**config.mk**
```make
export PLATFORM = asap7
export DESIGN_NAME = twisted_ring_counter
export DESIGN_NICKNAME = d
export VERILOG_FILES = /design/src/rtl/twisted_ring_counter.sv
export SDC_FILE = /design/constraint.sdc
export NUM_CORES = 1
export LEC_CHECK = 0
export BUFFER_PORTS_ARGS = -buffer_cell BUFx3_ASAP7_75t_R
export CAP_MARGIN = 25
export CORE_ASPECT_RATIO = 1.25
export CORE_MARGIN = 0.75
export CORE_UTILIZATION = 45
export CORNER = WC
export CTS_CLUSTER_SIZE = 30
export DETAILED_ROUTE_END_ITERATION = 6
export GPL_TIMING_DRIVEN = 1
export PLACE_DENSITY = 0.75
export SETUP_SLACK_MARGIN = 30.0
export SYNTH_ARGS = -nofsm -noshare
export SYNTH_HDL_FRONTEND = slang
export SYNTH_SLANG_ARGS = --single-unit
export TNS_END_PERCENT = 10
```
**constraint.sdc**
```tcl
# times in ps, capacitances in fF
create_clock -name clk -period 290 [get_ports clk]
set_clock_uncertainty 15 [all_clocks]
set_input_delay 58 -clock clk [delete_from_list [all_inputs] [get_ports clk]]
set_output_delay 58 -clock clk [all_outputs]
set_load 2 [all_outputs]
```
**src/rtl/twisted_ring_counter.sv**
```systemverilog
// twisted_ring_counter: Johnson/ring shift counter with load, wrap pulse, optional SELF_CORRECT_EN recovery
module twisted_ring_counter #(
    parameter int WIDTH = 8
) (
    input  logic             clk,
    input  logic             rst,
    input  logic             en,
    input  logic             dir,
    input  logic             mode,
    input  logic             load,
    input  logic [WIDTH-1:0] load_val,
    output logic [WIDTH-1:0] out,
    output logic             wrap,
    output logic             err
);
    logic             mode_q;
    logic             bad;
    logic [WIDTH-1:0] nxt;
    logic [WIDTH-1:0] sp_in;
    logic [WIDTH-1:0] sp_q;
    always_comb begin
        sp_in = mode ? WIDTH'(1) : '0;
        sp_q  = mode_q ? WIDTH'(1) : '0;
        nxt   = dir ? {out[WIDTH-2:0], mode_q ? out[WIDTH-1] : ~out[WIDTH-1]}
                    : {mode_q ? out[0] : ~out[0], out[WIDTH-1:1]};
    end
`ifdef SELF_CORRECT_EN
    // Johnson legal: at most one adjacent-bit transition; ring legal: exactly one bit set
    logic [WIDTH-2:0] tr;
    assign tr  = out[WIDTH-1:1] ^ out[WIDTH-2:0];
    assign bad = mode_q ? (out == '0 || (out & (out - WIDTH'(1))) != '0)
                        : ((tr & (tr - (WIDTH-1)'(1))) != '0);
`else
    assign bad = 1'b0;
`endif
    always_ff @(posedge clk) begin
        if (rst) begin
            out    <= sp_in;
            mode_q <= mode;
            wrap   <= 1'b0;
            err    <= 1'b0;
        end else begin
            wrap <= 1'b0;
            err  <= 1'b0;
            if (load) begin
                out <= load_val;
            end else if (mode != mode_q) begin
                out    <= sp_in;
                mode_q <= mode;
            end else if (en) begin
                out  <= bad ? sp_q : nxt;
                err  <= bad;
                wrap <= !bad && nxt == sp_q;
            end
        end
    end
endmodule

```
# [Yosys cells after proc, flatten, opt, wreduce, memory -nomap -nowiden]
# Index checks and enable logic that the tools add are counted.
[word_totals] ff_bits=10 out_inout_bits=10 word_cells=25 in_bits=14
[classes] reduce_logical=4 n_bitwise=3 n_eq_ne=3 n_mux=12
[ops] operator="$mux W8" count=5
[ops] operator="$eq A8 B1 Y1" count=1
[ops] operator="$mux W1" count=7
[ops] operator="$reduce_bool A4 Y1" count=1
[ops] operator="$reduce_or A4 Y1" count=1
[ops] operator="$not A1 Y1" count=3
[ops] operator="$ne A2 B2 Y1 const B" count=1
[ops] operator="$reduce_and A2 Y1" count=1
[ops] operator="$reduce_bool A2 Y1" count=1
[ops] operator="$ne A1 B1 Y1" count=1

# [Logic depth before layout (Yosys ltp)]
[logic_depth] depth_word=7 mapped_depth=5 ltp_nobuf=4

# [Worst setup path before layout]
# No wires, ideal clock.
[synth_path] kind="register to register" startpoint="reg mode_q" endpoint="reg wrap" setup_slack_ps=-42.2 n_path_buf=1 setup_time_ps=29.1 stages_incl_launch_ff=6 arrival_time_ps=288.1 period_less_slack_ps=332.2 required_ps=245.9 path_cell_list="DFFHQNx1 BUFx6f XOR2x1 AND2x2 AND5x1 AND3x2"
[synth_between] elab_chain_cells=3 elab_cells_between_ends=7 classes_between="2 x eq/ne; 4 x mux; 1 x reduce/logical"
[synth_lines] element="start, declared" line_no="16" source="logic mode_q;"
[synth_lines] element="start signal, assigned" line_no="39" source="mode_q <= mode;"
[synth_lines] element="start signal, assigned" line_no="49" source="mode_q <= mode;"
[synth_lines] element="$mux W1, on equally long branches" line_no="24, 25"
[synth_lines] element="$mux W8" line_no="24" source="nxt = dir ? {out[WIDTH-2:0], mode_q ? out[WIDTH-1] : ~out[WIDTH-1]}"
[synth_lines] element="$eq A8 B1 Y1" line_no="53" source="wrap <= !bad && nxt == sp_q;"
[synth_lines] element="end signal, assigned" line_no="53"
[synth_lines] element="end, declared" line_no="13" source="output logic wrap,"
# Parallel ways exist; a longest one is shown, timed or not.
# A chain may end at the register's enable or synchronous reset.

# [Final worst setup path]
# Ends and elaborated chain as after synthesis.

==> flow_metrics.env <==
export IMPL_core_area_um2=21.1
export IMPL_dp_hpwl_um=166
export IMPL_crit_type="reg2reg"
export IMPL_setup_slack_ps=-18.8
export IMPL_fmax_mhz=3240
export IMPL_post_route_period_util_pct=106
export IMPL_required_ps=316
export IMPL_path_cells="XOR2x1 > AND2x2 > AND5x1 > AND3x2"
export IMPL_preCtsSetupSlack_ps=-22.3
export IMPL_avgViaCountPerCell=5.66
export IMPL_worstPathArrival_ps=334
export IMPL_drive_gt1_share_pct=55.9
export IMPL_grt_pass1_vias=881
export IMPL_crit_fanout=3
export IMPL_place_area_um2=13.3
export IMPL_numPortBuffers=22
export IMPL_clock_sinks=10
export IMPL_drv_slew=0
export IMPL_cts_root_buf="BUFx2"
export IMPL_rsz0062_at_grt="yes"
export IMPL_p_leak_nw=183
export IMPL_dieArea_um2=37.9
export IMPL_yosys_area_top_type="DFFHQNx1"
export IMPL_final_cell_count_no_fill=156
export IMPL_start_kind="flop"
export IMPL_fin_area_um2=14.3
export IMPL_ant_nets=0
export IMPL_grt_max_degree=10
export IMPL_reg2reg_to="wrap$_SDFF_PP0_"
export IMPL_post_drt_wl_per_cell_um=1.34
export IMPL_syn_mean_instance_area_um2=0.119
export IMPL_first_pass_iters=2
export IMPL_numCtsBuffers=3
export IMPL_worstHoldStart="load_val[5]"
export IMPL_reg2reg_depth=4
export IMPL_finalCriticalPeriod_ps=309
export IMPL_cp_end_kind="flop"
export IMPL_synth_cells=82
export IMPL_slew_headroom_pct=75.8
export IMPL_antenna_cells=0
export IMPL_holdCritPathClass="in2reg"
export IMPL_die_y_um=6.70
export IMPL_synthDominantCellAreaShare_pct=29.9
export IMPL_area_delta_synth_final_pct=46.9
export IMPL_ys_warn_count=1
export IMPL_status="finished, violations left"
export IMPL_max_stage_delay_ps=91
export IMPL_grt_pass1_wl_um=352
export IMPL_syn_num_nets=96
export IMPL_path_clk_slew_ps=32
export IMPL_start_util_pct=46.3
export IMPL_max_slew_worst_pin_slew_ps=77.3
export IMPL_synth_distinct_cells=26
export IMPL_hold_end="out[5]$_SDFFCE_PP0P_"
export IMPL_cellPowerDensity_nw_per_um2=6460
export IMPL_final_hold_violation_count=0
export IMPL_grt_overflow=0
export IMPL_rows=19
export IMPL_vdd_drop_max_uv=2990
export IMPL_drv_cap=0
export IMPL_synth_cell_area_um2=9.74
export IMPL_wl_um=209
export IMPL_cts_tree="done"
export IMPL_ys_ff_latch=10
export IMPL_cp_num_buf_inv=0
export IMPL_regToRegStartpoint="mode_q$_DFFE_PP_"
export IMPL_r2r_slack_ps=-19
export IMPL_vias=883
export IMPL_finalHoldWorstSlack_ps=8.15
export IMPL_slowest_stage="DFFHQNx1"
export IMPL_clk_path_buf_depth=2
export IMPL_ios=24
export IMPL_dp_cells=150
export IMPL_violations="setup timing"
export IMPL_yosysSeqAreaShare_pct=29.9
export IMPL_setup_violations=13
export IMPL_fin_nets=133
export IMPL_cp_top_family="simple AND/OR/NAND/NOR gates"
export IMPL_whs_path_depth=3
export IMPL_clock_latency_ps=59
export IMPL_route_detailed_drc=0
export IMPL_fp_dieW_um=5.66
export IMPL_initialDrtViolationCount=36
export IMPL_gp_congestion=0.532
export IMPL_h_tree_depth=1
export IMPL_synth_area_leaders="DFFHQNx1 30%, INVx1 6.7%, NAND2x1 6.3%"
export IMPL_grt_use_total_pct=7.85
==> Yosys cell counts <==
library cell	n
OA211x2	4
AO32x1	2
TIELOx1	1
AND5x1	1
AO33x2	1
XNOR2x2	1
AND3x2	2
XOR2x2	1
AOI211x1	1
NOR2x1	2
AOI22x1	1
OAI21x1	5
BUFx6f	1
AND2x2	6
AND3x1	2
NAND2x1	7
OA21x2	3
AOI21x1	1
AO21x1	5
DFFHQNx1	10
AO221x1	4
OR2x2	1
BUFx2	3
AO222x2	1
XOR2x1	1
INVx1	15
==> metal layers <==
layer  routed length [µm]  share of wire [%]  up-vias  GRT usage [%]
M7                      0                  0        -              0
M6                      0                  0        0              0
M5                     12                5.7        0           5.21
M4                     11                5.3       15           1.60
M3                    110                 53       43           16.8
M2                     75                 36      472           14.6
M1                      -                  -      353              -
==> cell usage in the layout, fill, tap and decap left out, drive strengths merged <==
cell type / count
OR2: 1
OA21: 3
AND3: 4
OAI21: 5
AO33: 1
NOR2: 2
AO221: 4
AOI22: 1
AND2: 6
AO21: 5
AOI21: 1
AND5: 1
AOI211: 1
XOR2: 2
DFFHQN: 10
NAND2: 7
OA211: 4
BUF: 40
TIELO: 1
AO222: 1
XNOR2: 1
INV: 15
AO32: 2
==> cell type report <==
cell class	count	area (µm²)
Fill cell	128	6.75
Sequential cell	10	2.92
Multi-Input combinational cell	52	5.88
Clock buffer	4	0.335
Tie cell	1	0.0437
Timing Repair Buffer	36	3.28
Tap cell	38	1.11
Inverter	15	0.744
==> metrics by stage <==
step | power [mW] | utilization, % | TNS, ps
after floorplan | 0.0559 | - | -131
after global placement | 0.0654 | 63.1 | -65.0
after detailed placement | 0.0656 | 63.1 | -84.3
after CTS | 0.0913 | 66.6 | -127
after global routing | 0.0955 | 67.9 | -233
final | 0.0924 | 67.9 | -94.6
==> report_power, final <==
part	internal, mW	switching, mW	leakage, nW
sequential	0.0347	0.00219	27.8
clock	0.0131	0.0114	4.71
combinational	0.0175	0.0135	150
total	0.0652	0.0270	183
==> worst max path at each step <==
stage / startpoint / endpoint / slack [ps] / depth (start not counted)
after floorplan: mode_q$_DFFE_PP_ / wrap$_SDFF_PP0_ / -42 / 5
after global placement: mode_q$_DFFE_PP_ / wrap$_SDFF_PP0_ / -19 / 4
after detailed placement: mode_q$_DFFE_PP_ / wrap$_SDFF_PP0_ / -22 / 4
after CTS: mode_q$_DFFE_PP_ / wrap$_SDFF_PP0_ / -21 / 4
after global routing: mode_q$_DFFE_PP_ / wrap$_SDFF_PP0_ / -29 / 4
final: mode_q$_DFFE_PP_ / wrap$_SDFF_PP0_ / -19 / 4
==> flip-flops by register name, indices dropped and copies added (netlist names) <==
register / count
wrap: 1
out: 8
mode_q: 1
==> cells by family (layout without fill, tap and decap cells) <==
| kind of cell | count (synthesis) | after routing | share of synthesized area, % |
|---|---|---|---|
| simple gates | 21 | 21 | 19.5 |
| other cells | 1 | 1 | 0.449 |
| xor+xnor | 3 | 3 | 5.09 |
| buf+inv | 19 | 55 | 10.5 |
| compound gates | 28 | 28 | 34.6 |
| flops | 10 | 10 | 29.9 |
==> worst min-delay path, cell delays in order <==
cell     delay (ps)
BUFx3            22
AOI22x1          14
OAI21x1          12
==> timing repair <==
item	CTS	global route
resized for setup	11	4
endpoints found under the hold margin	0	0
setup endpoints to repair	17	18
pin swaps	1	3
setup buffers	1	1
hold buffers	0	0
(Power assumes the default switching activity.)
